$ cat config.mk
export PLATFORM = asap7
export DESIGN_NAME = dino_runner_core
export DESIGN_NICKNAME = d
export VERILOG_FILES = /design/src/rtl/dino_runner_core.sv
export SDC_FILE = /design/constraint.sdc
export NUM_CORES = 1
export LEC_CHECK = 0
export BUFFER_PORTS_ARGS = -buffer_cell BUFx2_ASAP7_75t_R
export CAP_MARGIN = 30
export CORE_MARGIN = 1
export CORE_UTILIZATION = 57
export CORNER = WC
export CTS_CLUSTER_SIZE = 28
export DETAILED_ROUTE_END_ITERATION = 7
export PLACE_DENSITY_LB_ADDON = 0.2
export SLEW_MARGIN = 5
export SYNTH_ARGS = -nofsm -noshare
export SYNTH_HDL_FRONTEND = slang
export SYNTH_SLANG_ARGS = --single-unit
$ cat constraint.sdc
# times in ps, capacitances in fF
create_clock -name clk -period 2340 [get_ports clk]
set_clock_uncertainty 20 [all_clocks]
set_input_delay 117 -clock clk [delete_from_list [all_inputs] [get_ports clk]]
set_output_delay 117 -clock clk [all_outputs]
set_load 2 [all_outputs]
$ cat src/rtl/dino_runner_core.sv
// dino_runner_core: dino game FSM, jump physics, NUM_OBS scrolling obstacles, collision, score/speed ramp and pixel renderer; define HISCORE_EN to add the hiscore port
module dino_runner_core #(
  parameter int NUM_OBS    = 3,
  parameter int SCORE_W    = 16,
  parameter int SIZE       = 50,
  parameter int DINO_X     = 200,
  parameter int GROUND_Y   = 515,
  parameter int SPAWN_X    = 783,
  parameter int OBS_GAP    = 320,
  parameter int LEFT_X     = 144,
  parameter int JUMP_V     = 20,
  parameter int GRAVITY    = 1,
  parameter int SPEED0     = 4,
  parameter int SPEED_MAX  = 12,
  parameter int SPEED_STEP = 8
) (
  input  logic               clk,
  input  logic               rst,
  input  logic               frame_tick,
  input  logic               up,
  input  logic               bright,
  input  logic [9:0]         hCount,
  input  logic [9:0]         vCount,
  output logic [11:0]        rgb,
  output logic [SCORE_W-1:0] score,
  output logic [1:0]         state
`ifdef HISCORE_EN
  ,
  output logic [SCORE_W-1:0] hiscore
`endif
);
  localparam logic [1:0] INI = 2'd0, PLAY = 2'd1, DONE = 2'd2;
  localparam logic [10:0] GY = 11'(GROUND_Y);
  localparam logic [10:0] LX = 11'(LEFT_X);
  localparam logic [10:0] SX = 11'(SPAWN_X);
  localparam logic [10:0] WRAP = 11'(NUM_OBS * OBS_GAP);
  localparam logic [10:0] SZ = 11'(SIZE);
  localparam logic [10:0] DX = 11'(DINO_X);
  localparam logic [7:0] SMAX = 8'(SPEED_MAX);
  localparam logic [SCORE_W-1:0] STEP = SCORE_W'(SPEED_STEP);

  logic up_q, airborne, jump_req;
  logic [10:0] ypos;
  logic signed [7:0] vel;
  logic [7:0] speed;
  logic [10:0] obs_x [NUM_OBS];

  logic up_rise, tick, restart, do_jump, land, hit, inc, spd_up, dino_px;
  logic signed [7:0] nv, new_vel;
  logic [10:0] fall_y, new_y, h, v;
  logic [10:0] new_x [NUM_OBS];
  logic [NUM_OBS-1:0] pass, obs_hit, obs_on;
  logic [SCORE_W-1:0] sc_inc;
  logic [11:0] pix;

  always_comb begin
    up_rise = up & ~up_q;
    tick = frame_tick && state == PLAY;
    restart = state == DONE && up_rise;
    do_jump = jump_req && !airborne;
    // gravity is applied before the position step, so the apex lands GROUND_Y-sum(JUMP_V..1)
    nv = vel - 8'(GRAVITY);
    fall_y = ypos - {{3{nv[7]}}, nv};
    land = fall_y >= GY;
    new_y = do_jump ? GY - 11'(JUMP_V) : !airborne ? ypos : land ? GY : fall_y;
    new_vel = do_jump ? 8'(JUMP_V) : (!airborne || land) ? 8'sd0 : nv;
    h = {1'b0, hCount};
    v = {1'b0, vCount};
    for (int i = 0; i < NUM_OBS; i++) begin
      pass[i] = obs_x[i] - 11'(speed) < LX;
      new_x[i] = obs_x[i] - 11'(speed) + (pass[i] ? WRAP : 11'd0);
      obs_hit[i] = new_x[i] < DX + SZ && {1'b0, new_x[i]} + 12'(SIZE) > 12'(DINO_X);
      obs_on[i] = obs_x[i] <= SX && h >= obs_x[i] && {1'b0, h} < {1'b0, obs_x[i]} + 12'(SIZE)
                  && v >= GY - SZ && v < GY;
    end
    hit = |obs_hit && new_y > GY - SZ && {1'b0, new_y} < 12'(GROUND_Y + SIZE);
    sc_inc = score + 1'b1;
    inc = |pass && !hit && !(&score);
    spd_up = inc && sc_inc % STEP == '0 && speed < SMAX;
    dino_px = h >= DX && h < DX + SZ && v >= ypos - SZ && v < ypos;
    pix = !bright ? 12'h000 : dino_px ? (state == DONE ? 12'hF00 : 12'h0F0) :
          |obs_on ? 12'hA50 : v == GY ? 12'h888 : 12'hFFF;
  end

  always_ff @(posedge clk) begin
    up_q <= rst ? 1'b0 : up;
    if (rst || restart) begin
      state <= INI;
      score <= '0;
      ypos <= GY;
      vel <= '0;
      airborne <= 1'b0;
      jump_req <= 1'b0;
      speed <= 8'(SPEED0);
      rgb <= '0;
      for (int i = 0; i < NUM_OBS; i++) obs_x[i] <= 11'(SPAWN_X + i * OBS_GAP);
    end else begin
      rgb <= pix;
      if (state == INI && up_rise) state <= PLAY;
      if (state == PLAY && up_rise && !airborne) jump_req <= 1'b1;
      if (tick) begin
        ypos <= new_y;
        vel <= new_vel;
        airborne <= do_jump || (airborne && !land);
        if (do_jump) jump_req <= 1'b0;
        for (int i = 0; i < NUM_OBS; i++) obs_x[i] <= new_x[i];
        if (inc) score <= sc_inc;
        if (spd_up) speed <= speed + 1'b1;
        if (hit) state <= DONE;
      end
    end
  end

`ifdef HISCORE_EN
  always_ff @(posedge clk) begin
    if (rst) hiscore <= '0;
    else if (tick && hit && score > hiscore) hiscore <= score;
  end
`endif
endmodule

==> results.md, run 1 <==
- Status: finished clean
- Yosys cell types: 50
- Net count, final: between 1000 and 1500
- All-Layer GR Usage: 0.107
- Pwr dens: 650 mW/mm2
- Cts repair resizes: 0
- Crit Reg-Reg Startpoint: vel[0]
- Max_slew headroom: 0.277
- Final instance area: 129 um2
- Layout cell share with drive strength beyond 1: 0.402
- Ant. Diodes: 0
- Sw Share: 0.311
- RR Endpoint: speed[3]
- Placed instance count: roughly 1100
- Max FO, Critical Path: 10
- Die Footprint: 288 um2
- Syn_nets: 1116
- Cell row count: 55
- Routed vias: 9493
- P_leak: 1.74 uW
- Root Driver: BUFx4
- Via density per instance: 8.21
- DRT M2 WL: 1100 um
- Crit Path Class: reg2reg
- Worst setup SP type: flip-flop
- Crit path depth: 19
- Skew-Pair Late Insertion Delay: roughly 100 ps
- Synth top area share: 0.203
- # setup viols final: 0
- Hold_ws: 16.5 ps
- Yosys top cell by area: DFFHQNx1
- Unrepaired setup endpoints after global routing: no
- Max-cap check violation count: 0
- VDD IR max: 0.000250 V
- CP peak stage delay: 138 ps
- DR top layer: M5
- Synthesis-to-finish area growth: 0.764%
- WL M3: 1170 um
- Syn Inst Count: 1081
- Yosys reg bits: 89
- Crit path from: vel[0]
- Footprint of the multi-input gates: 88.0 um2
- Period utilisation layout: 0.516
- Combinational Power Share: 0.274
- First-pass GRT wire length: 4030 um
- Crit. End Element: flip-flop
- Post-CTS setup buffers: 0
- Final Hold Fails: 0
- # port buffers: 54
- Sequential cell area: 26.0 um2
- Clock tree from TritonCTS: done
- Final core utilization: 0.582
- Reg2Reg Depth: 19
- Avg Inst Size Synth: between 0.1 and 0.15 um2
- Slowest-stage cell, CP: DFFHQNx1
- Bufs and invs on worst path: 3
- Cell family with most CP delay: simple AND/OR/NAND/NOR gates
- DP HPWL: between 1500 and 2000 um
- DRC Markers: 0
- CTS HTree Levels: 3
- Global route overflow: 0
- Async S/R FF share, synth: 0
- Primary FF master, synth: DFFHQNx1
- CTS Buf Count: 9
- Cts hold-fix bufs: 0
- GP Congestion: between 0.5 and 0.6
- Max-slew violations: 0
- DRT Pass-1 Iters: 4
- DR iter-0 viols: 242
- Hold Path Class: in2reg
- CP arrival: about 1300 ps
- IO Pins: 55
- Worst-path clk slew: 47 ps
- Most frequent cells after synthesis: INVx1 (113), BUFx2 (97), DFFHQNx1 (89), AO21x1 (72), NAND2x1 (69)
- WP data required: 2394 ps
- Synth Cell Area: 128 um2
- Setup TNS: 0 ps
- M4 routed WL: approximately 240 um
- Synth warnings: 1
- Post-Route WL: 2540 um
- Critical Path End: speed[3]
- Clock Sinks: 89
- Most numerous cell in the Yosys netlist: INVx1
- Die X: 17.0 um
- Core area: 221 um2
- Fillers: roughly 1200
- Die Ht: 17.0 um
- Synth top area cells: DFFHQNx1 (20%), XNOR2x2 (7.0%), BUFx2 (5.5%)
- Cell Chain, Critical Path: XNOR2x2, FAx1, INVx1, FAx1, INVx1, FAx1, INVx1, AO32x1, NOR2x1, AO21x1, XNOR2x2, OR4x1, OA31x2, OA31x2, OR4x1, AO31x2, OR3x1, OR5x1, AOI21x1
- Register area share after synthesis: 0.203
- Worst Tran Pin Value: 231 ps
- Reg-to-reg slack, setup: 1133 ps
- Fin crit period: 1207 ps
- NetSw: 26.0 uW
- Post-Layout Cell Count: 1156
- Post-route ant nets: 0
- Largest net degree at the start of global routing: 51
- Area post-placement: 127 um2
- Seq pwr share: 0.455
- Int Power: 55.9 uW
- Starting Density: 0.577
- Clock power frac: 0.271
- Vias in the first global route: 8183
- Post-DR wirelength/cell: 2.20 um
- Clock buffer depth: 2
- Fmax: between 800 and 900 MHz
-- placed cells by master (no fill, tap or decap), types with 52 or more instances in the layout --
cell type and count:
INVx1 113, DFFHQNx1 89, AO21x1 72, NAND2x1 69
BUFx2 58, XNOR2x2 56, OA211x2 55, AND2x2 53
MAJx2 53, OR3x1 52
-- metal layers --
metal / track usage / vias up
M7: 0 / -
M6: 0 / 0
M5: 0.0187 / 0
M4: 0.0209 / 27
M3: 0.200 / 535
M2: 0.283 / 5255
M1: - / 3676
-- per-stage QoR --
stage               total power (uW)  setup slack (ps)
global route                    86.2              1087
floorplan                       60.1              1246
global placement                62.2              1169
detailed placement              62.3              1146
CTS                             83.8              1139
finish                          83.6              1133
-- cell type report --
type                    instances  share of cell area
repair buffers                 59              0.0335
clock buffers                  11             0.00963
inverters                     115              0.0393
clock inverters                 5             0.00736
flip-flops and latches         89               0.202
multi-input cells             767               0.684
well taps                     110              0.0249
-- worst min-delay path by stage --
stage,slack [ps],depth (start not counted),end,startpoint
final,16,2,state[0],rst
after global routing,10,2,state[0],rst
after CTS,12,2,state[0],rst
after detailed placement,68,1,score[15],score[15]
after global placement,68,1,score[15],score[15]
after floorplan,61,1,score[15],score[15]
-- sequential cells by signal, summed over array words and instances, names as in the netlist --
name	count
airborne	1
jump_req	1
obs_x	33
rgb	8
score	16
speed	8
state	2
up_q	1
vel	8
ypos	11
-- power groups by stage --
stage | Sequential, uW | Clock [uW] | Combinational [uW]
final | 38.1 | 22.6 | 22.9
after global routing | 38.2 | 24.1 | 23.9
after CTS | 38.0 | 22.9 | 22.8
after detailed placement | 39.6 | 0 | 22.7
after global placement | 39.6 | 0 | 22.6
after floorplan | 38.3 | 0 | 21.8
-- kinds of logic after synthesis --
family                     Yosys count  share of synthesized area
adders and majority gates           63                     0.0704
DFF                                 89                      0.203
and+or+nand+nor                    318                      0.232
AOI/OAI and AO/OA                  311                      0.292
buffers and inverters              225                      0.108
xor gates and xnor gates            75                     0.0943
Power figures use the tool's default switching activity.
==> run 2: changes to the inputs <==
--- a/config.mk
+++ b/config.mk
@@ -5,6 +5,7 @@
 export SDC_FILE = /design/constraint.sdc
 export NUM_CORES = 1
 export LEC_CHECK = 0
+export ABC_AREA = 1
 export BUFFER_PORTS_ARGS = -buffer_cell BUFx2_ASAP7_75t_R
 export CAP_MARGIN = 30
 export CORE_MARGIN = 1
==> constraint.sdc (replaced) <==
# times in ps, capacitances in fF
create_clock -name clk -period 1240 [get_ports clk]
set_clock_uncertainty 20 [all_clocks]
set_input_delay 62 -clock clk [delete_from_list [all_inputs] [get_ports clk]]
set_output_delay 62 -clock clk [all_outputs]
set_load 2 [all_outputs]
==> run 2 against run 1 <==
Effect of this change:
- fmax grew 5.1%
- hold slack worse by 9.4 ps
- utilization is 3.6 points higher
==> results.md, run 2 <==
- Die Footprint: 277 um2 (was 288 um2)
- Yosys reg bits: 89 (unchanged)
- Max_slew headroom: 0.187 (was 0.277)
- Crit Reg-Reg Startpoint: vel[0] (unchanged)
- Reg2Reg Depth: 26 (was 19)
- Async S/R FF share, synth: 0 (unchanged)
- Clock tree from TritonCTS: done (unchanged)
- RR Endpoint: speed[2] (was speed[3])
- Top reg by flops: obs_x (unchanged)
- Layout cell share with drive strength beyond 1: 0.283 (was 0.402)
- Unrepaired setup endpoints after global routing: no (unchanged)
- Core area: 209 um2 (was 221 um2)
- Die X: 16.6 um (was 17.0 um)
- Most numerous cell in the Yosys netlist: INVx1 (unchanged)
- CTS Buf Count: 9 (unchanged)
- DP HPWL: 1840 um (was 1910 um)
- Most frequent cells after synthesis: INVx1 (170), NOR2x1 (110), DFFHQNx1 (89), NAND2x1 (89), XOR2x2 (68) (was INVx1 (113), BUFx2 (97), DFFHQNx1 (89), AO21x1 (72), NAND2x1 (69))
- Max-cap check violation count: 0 (unchanged)
- Primary FF master, synth: DFFHQNx1 (unchanged)
- Post-CTS setup buffers: 0 (unchanged)
- Reg-to-reg slack, setup: 91 ps (was 1133 ps)
- Max-slew violations: 0 (unchanged)
- First-pass GRT wire length: 3810 um (was 4030 um)
- Synth Cell Area: 122 um2 (was 128 um2)
- Starting Density: 0.586 (was 0.577)
- Final core utilization: 0.618 (was 0.582)
- Hold Crit Depth: 4 (was 2)
- IO Pins: 55 (unchanged)
- DRC Markers: 0 (unchanged)
- WP data required: 1297 ps (was 2394 ps)
- All-Layer GR Usage: 0.103 (was 0.107)
- Die Ht: 16.6 um (was 17.0 um)
- Cell row count: 53 (was 55)
- Register area share after synthesis: 0.212 (was 0.203)
- Setup TNS: 0 ps (unchanged)
- Worst Tran Pin Value: 260 ps (was 231 ps)
- Pwr dens: 1130 mW/mm2 (was 650 mW/mm2)
- Crit. End Element: flip-flop (unchanged)
- Yosys cell types: 39 (was 50)
- CP arrival: 1206 ps (was 1261 ps)
- Largest net degree at the start of global routing: 40 (was 51)
- DRT Pass-1 Iters: 4 (unchanged)
- Final Hold Fails: 0 (unchanged)
- Commonest non-fill, non-tap cell in the layout: INVx1 (unchanged)
- Status: finished clean (unchanged)
- Syn_nets: 1106 (was 1116)
- Vias in the first global route: 7818 (was 8183)
- Synth warnings: 1 (unchanged)
- Via density per instance: 7.18 (was 8.21)
- Global route overflow: 0 (unchanged)
- Period utilisation layout: 0.927 (was 0.516)
- # setup viols final: 0 (unchanged)
- Root Driver: BUFx4 (unchanged)
- Fmax: 870 MHz (was 828 MHz)
- Critical Path End: speed[2] (was speed[3])
- Crit Path Class: reg2reg (unchanged)
- Yosys top cell by area: DFFHQNx1 (unchanged)
- Synth top area cells: DFFHQNx1 (21%), XOR2x2 (8.9%), NOR2x1 (7.9%) (was DFFHQNx1 (20%), XNOR2x2 (7.0%), BUFx2 (5.5%))
- Max FO, Critical Path: 15 (was 10)
- Synthesis-to-finish area growth: 5.35% (was 0.764%)
- Top flop regs: obs_x (33), score (16), ypos (11) (unchanged)
- Ant. Diodes: 0 (unchanged)
- # port buffers: 54 (unchanged)
- Worst setup SP type: flip-flop (unchanged)
- Synth top area share: 0.212 (was 0.203)
- Syn Inst Count: 1071 (was 1081)
- Clock Sinks: 89 (unchanged)
- Hold Path Class: in2reg (unchanged)
- CTS HTree Levels: 3 (unchanged)
- Routed vias: 8630 (was 9493)
- Skew-Pair Late Insertion Delay: 102 ps (was 100 ps)
- VDD IR max: 0.000574 V (was 0.000250 V)
- Avg Inst Size Synth: 0.114 um2 (was 0.118 um2)
- Worst-path clk slew: 49 ps (was 47 ps)
- Clock buffer depth: 2 (unchanged)
- Crit path from: vel[0] (unchanged)
- P_leak: 1.75 uW (was 1.74 uW)
- Pwr Total: 145 uW (was 83.6 uW)
- Commonest cells after routing, fill and taps aside: INVx1 (170), NOR2x1 (110), NAND2x1 (89), DFFHQNx1 (89), XOR2x2 (68) (was INVx1 (113), DFFHQNx1 (89), AO21x1 (72), NAND2x1 (69), BUFx2 (58))
- DR iter-0 viols: 203 (was 242)
- Post-Route WL: 2320 um (was 2540 um)
- Post-DR wirelength/cell: 1.93 um (was 2.20 um)
- GP Congestion: 0.599 (was 0.558)
- Post-route ant nets: 0 (unchanged)
- Net count, final: 1126 (was 1076)
- Fin crit period: 1149 ps (was 1207 ps)
- Largest register FFs: 33 (unchanged)
-- run 2: layer usage --
metal	vias up	wire length [um]	global-route usage	part of all wire
M7	-	0	0	0
M6	0	0	0	0
M5	0	28	0.0149	0.012
M4	28	214	0.0256	0.092
M3	384	1070	0.192	0.46
M2	4685	1010	0.270	0.44
M1	3533	-	-	-
-- run 2: how the worst min path moves through the flow --
stage / from / endpoint / slack, ps
6_report: vCount[0] / rgb[5] / 7
2_1_floorplan: rst / up_q / 37
4_1_cts: vCount[0] / rgb[5] / 4
3_5_place_dp: score[4] / score[4] / 59
5_1_grt: vCount[0] / rgb[5] / 3
3_3_place_gp: score[4] / score[4] / 59
-- run 2: critical path, cell delays in order (launching register included) --
cell and delay, ps:
DFFHQNx1 137, XNOR2x2 81, FAx1 32, INVx1 28, FAx1 34, INVx1 45, FAx1 101, INVx1 44
NAND2x1 19, AO21x1 36, AO21x1 36, NOR2x1 20, NAND2x1 17, NOR2x1 30, INVx1 21, OAI21x1 38
NAND2x2 43, OAI21x1 48, NOR2x1 33, NAND2x1 31, INVx1 20, NOR2x1 20, OAI21x1 17, AOI21x1 49
BUFx5 74, NAND3x1 25, NAND3x1 22
-- run 2: through the flow --
stage | area, um2 | hold WS, ps | setup WS (ps) | std cells
detailed placement | 126 | 59.0 | 105 | 1181
finish | 129 | 7.05 | 91.0 | 1202
global placement | 126 | 59.1 | 121 | 1181
global route | 129 | 2.62 | 29.7 | 1202
floorplan | 122 | 36.8 | 206 | 1071
CTS | 129 | 4.27 | 92.7 | 1202
-- run 2: power breakdown --
group / total [uW] / internal [uW] / switching [uW]
Combinational: 28.2 / 12.1 / 14.6
Sequential: 68.4 / 67.2 / 0.960
Clock: 48.8 / 20.1 / 28.7
-- run 2: cell type report --
class                   instances  area, um2
repair buffers                 67       5.00
inverters                     172       7.55
fillers                      1229       79.8
multi-input cells             752       84.3
well taps                     106       3.09
clock buffers                  10       1.36
clock inverters                 6       1.57
flip-flops and latches         89       26.0
-- run 2: timing repair --
item	in CTS	in global routing
hold buffers	5	0
gates resized for setup	0	0
hold endpoints to repair	3	0
-- run 2: logic make-up after synthesis --
| kind of cell | share of synthesized area |
|---|---|
| AOI/OAI and AO/OA | 0.292 |
| xor gates and xnor gates | 0.114 |
| adders and majority gates | 0.0263 |
| buffers and inverters | 0.0983 |
| DFF | 0.212 |
| and+or+nand+nor | 0.257 |
==> run 3: changes to the inputs <==
--- a/config.mk
+++ b/config.mk
@@ -5,7 +5,6 @@
 export SDC_FILE = /design/constraint.sdc
 export NUM_CORES = 1
 export LEC_CHECK = 0
-export ABC_AREA = 1
 export BUFFER_PORTS_ARGS = -buffer_cell BUFx2_ASAP7_75t_R
 export CAP_MARGIN = 30
 export CORE_MARGIN = 1
==> run 3 against run 2 <==
Effect of this change:
- first-iteration DRC count up 58%
- combinational power up 50%
- utilization down 3.5 points
- critical path type unchanged
- sequential share of layout area about the same
==> results.md, run 3 (synthesis gave the netlist of run 1 again) <==
- Starting Density: 0.577 (was 0.586)
- Unrepaired setup endpoints after global routing: no (unchanged)
- Die Footprint: 288 um2 (was 277 um2)
- Clock Sinks: 89 (unchanged)
- Placed instance count: 1144 (was 1181)
- CP arrival: 1244 ps (was 1206 ps)
- Period utilisation layout: 0.959 (was 0.927)
- # setup viols final: 0 (unchanged)
- Pwr dens: 1200 mW/mm2 (was 1130 mW/mm2)
- First-pass GRT wire length: 4000 um (was 3810 um)
- P_leak: 1.75 uW (about the same)
- Max-cap check violation count: 0 (unchanged)
- Worst setup SP type: flip-flop (unchanged)
- Post-route ant nets: 0 (unchanged)
- DRC Markers: 0 (unchanged)
- Fillers: 1216 (was 1229)
- Largest register FFs: 33 (unchanged)
- IO Pins: 55 (unchanged)
- Post-Layout Cell Count: 1164 (was 1202)
- Layout cell share with drive strength beyond 1: 0.408 (was 0.283)
- GP Congestion: 0.567 (was 0.599)
- VDD IR max: 0.000418 V (was 0.000574 V)
- All-Layer GR Usage: 0.106 (was 0.103)
- Cell row count: 55 (was 53)
- Hold Path Class: in2reg (unchanged)
- CTS Buf Count: 9 (unchanged)
- Post-Route WL: 2530 um (was 2320 um)
- Area post-placement: 127 um2 (was 126 um2)
- Largest net degree at the start of global routing: 51 (was 40)
- Clock tree from TritonCTS: done (unchanged)
- Root Driver: BUFx4 (unchanged)
- Final Hold Fails: 0 (unchanged)
- Max-slew violations: 0 (unchanged)
- Setup TNS: 0 ps (unchanged)
- Die Ht: 17.0 um (was 16.6 um)
- Commonest cells after routing, fill and taps aside: INVx1 (112), DFFHQNx1 (89), AO21x1 (72), NAND2x1 (69), BUFx2 (67) (was INVx1 (170), NOR2x1 (110), NAND2x1 (89), DFFHQNx1 (89), XOR2x2 (68))
- Commonest non-fill, non-tap cell in the layout: INVx1 (unchanged)
- Fmax: 841 MHz (was 870 MHz)
- Worst-path clk slew: 47 ps (was 49 ps)
- Top flop regs: obs_x (33), score (16), ypos (11) (unchanged)
- # port buffers: 54 (unchanged)
- Skew-Pair Late Insertion Delay: 100 ps (was 102 ps)
- Global route overflow: 0 (unchanged)
- Net count, final: 1085 (was 1126)
- Final core utilization: 0.583 (was 0.618)
- Die X: 17.0 um (was 16.6 um)
- DRT Pass-1 Iters: 4 (unchanged)
- Status: finished clean (unchanged)
- Vias in the first global route: 8134 (was 7818)
- WP data required: 1295 ps (was 1297 ps)
- Final instance area: 129 um2 (about the same)
- Fin crit period: 1189 ps (was 1149 ps)
- DP HPWL: 1910 um (was 1840 um)
- Via density per instance: 8.11 (was 7.18)
- Ant. Diodes: 0 (unchanged)
- Max FO, Critical Path: 7 (was 15)
- Crit Path Class: reg2reg (unchanged)
- CTS HTree Levels: 3 (unchanged)
- Top reg by flops: obs_x (unchanged)
- Crit. End Element: flip-flop (unchanged)
- Max_slew headroom: 0.298 (was 0.187)
- Core area: 221 um2 (was 209 um2)
- Post-DR wirelength/cell: 2.17 um (was 1.93 um)
- Synthesis-to-finish area growth: 0.913% (was 5.35%)
- Clock buffer depth: 2 (unchanged)
- DR iter-0 viols: 321 (was 203)
- Worst Tran Pin Value: 225 ps (was 260 ps)
- Routed vias: 9437 (was 8630)
run 3: report_power, final:
group / switching, uW / internal [uW] / total (uW) / leakage, uW
Sequential: 2.98 / 68.1 / 71.3 / 0.248
Clock: 25.3 / 15.9 / 41.2 / 0.0288
Combinational: 19.8 / 21.2 / 42.4 / 1.47
run 3: final cells by class:
type                    instances  area [um2]  area share
multi-input cells             767        88.0       0.683
flip-flops and latches         89        26.0       0.201
inverters                     115        5.07      0.0394
repair buffers                 68        4.97      0.0386
well taps                     110        3.21      0.0249
clock buffers                  11        1.24     0.00961
clock inverters                 4       0.437     0.00339
run 3: worst paths after layout:
check                                from         to  slack [ps]  cells past startpoint
worst min-delay path                  rst       up_q           5                      4
worst min register to register  score[15]  score[15]          68                      1
worst max register to register     vel[0]   speed[3]          51                     19
worst max-delay path               vel[0]   speed[3]          51                     19
run 3: critical path: stages, from the launching register on:
cell and delay (ps):
DFFHQNx1 116, BUFx2 57, AND2x2 37, XNOR2x2 60, FAx1 82, INVx2 51, FAx1 76, INVx1 26
AO32x1 52, NOR2x1 17, AO21x1 63, XNOR2x2 72, OR4x1 63, OA31x2 48, OA31x2 45, OR4x1 68
AO31x2 35, OR3x1 65, OR5x1 85, AOI21x1 21
run 3: layer usage:
| layer | wire [um] | global-route usage | vias up | share of wire |
|---|---|---|---|---|
| M7 | 0 | 0 | - | 0 |
| M6 | 0 | 0 | 0 | 0 |
| M5 | 23 | 0.0154 | 0 | 0.0091 |
| M4 | 249 | 0.0198 | 24 | 0.098 |
| M3 | 1160 | 0.197 | 536 | 0.46 |
| M2 | 1100 | 0.287 | 5184 | 0.43 |
| M1 | - | - | 3693 | - |
run 3: per-stage QoR:
| stage | hold slack (ps) | power (uW) | setup WS (ps) |
|---|---|---|---|
| finish | 5.26 | 155 | 51.1 |
| global route | 0.674 | 160 | 7.53 |
| CTS | 0.970 | 155 | 43.0 |
| detailed placement | 66.9 | 116 | 52.4 |
| global placement | 66.7 | 116 | 79.5 |
| floorplan | 35.0 | 112 | 146 |
run 3: timing repair:
item	CTS	global route
gates resized for setup	0	2
hold buffers	5	0
setup endpoints to repair	0	12
setup buffers	0	0
hold endpoints to repair	7	0
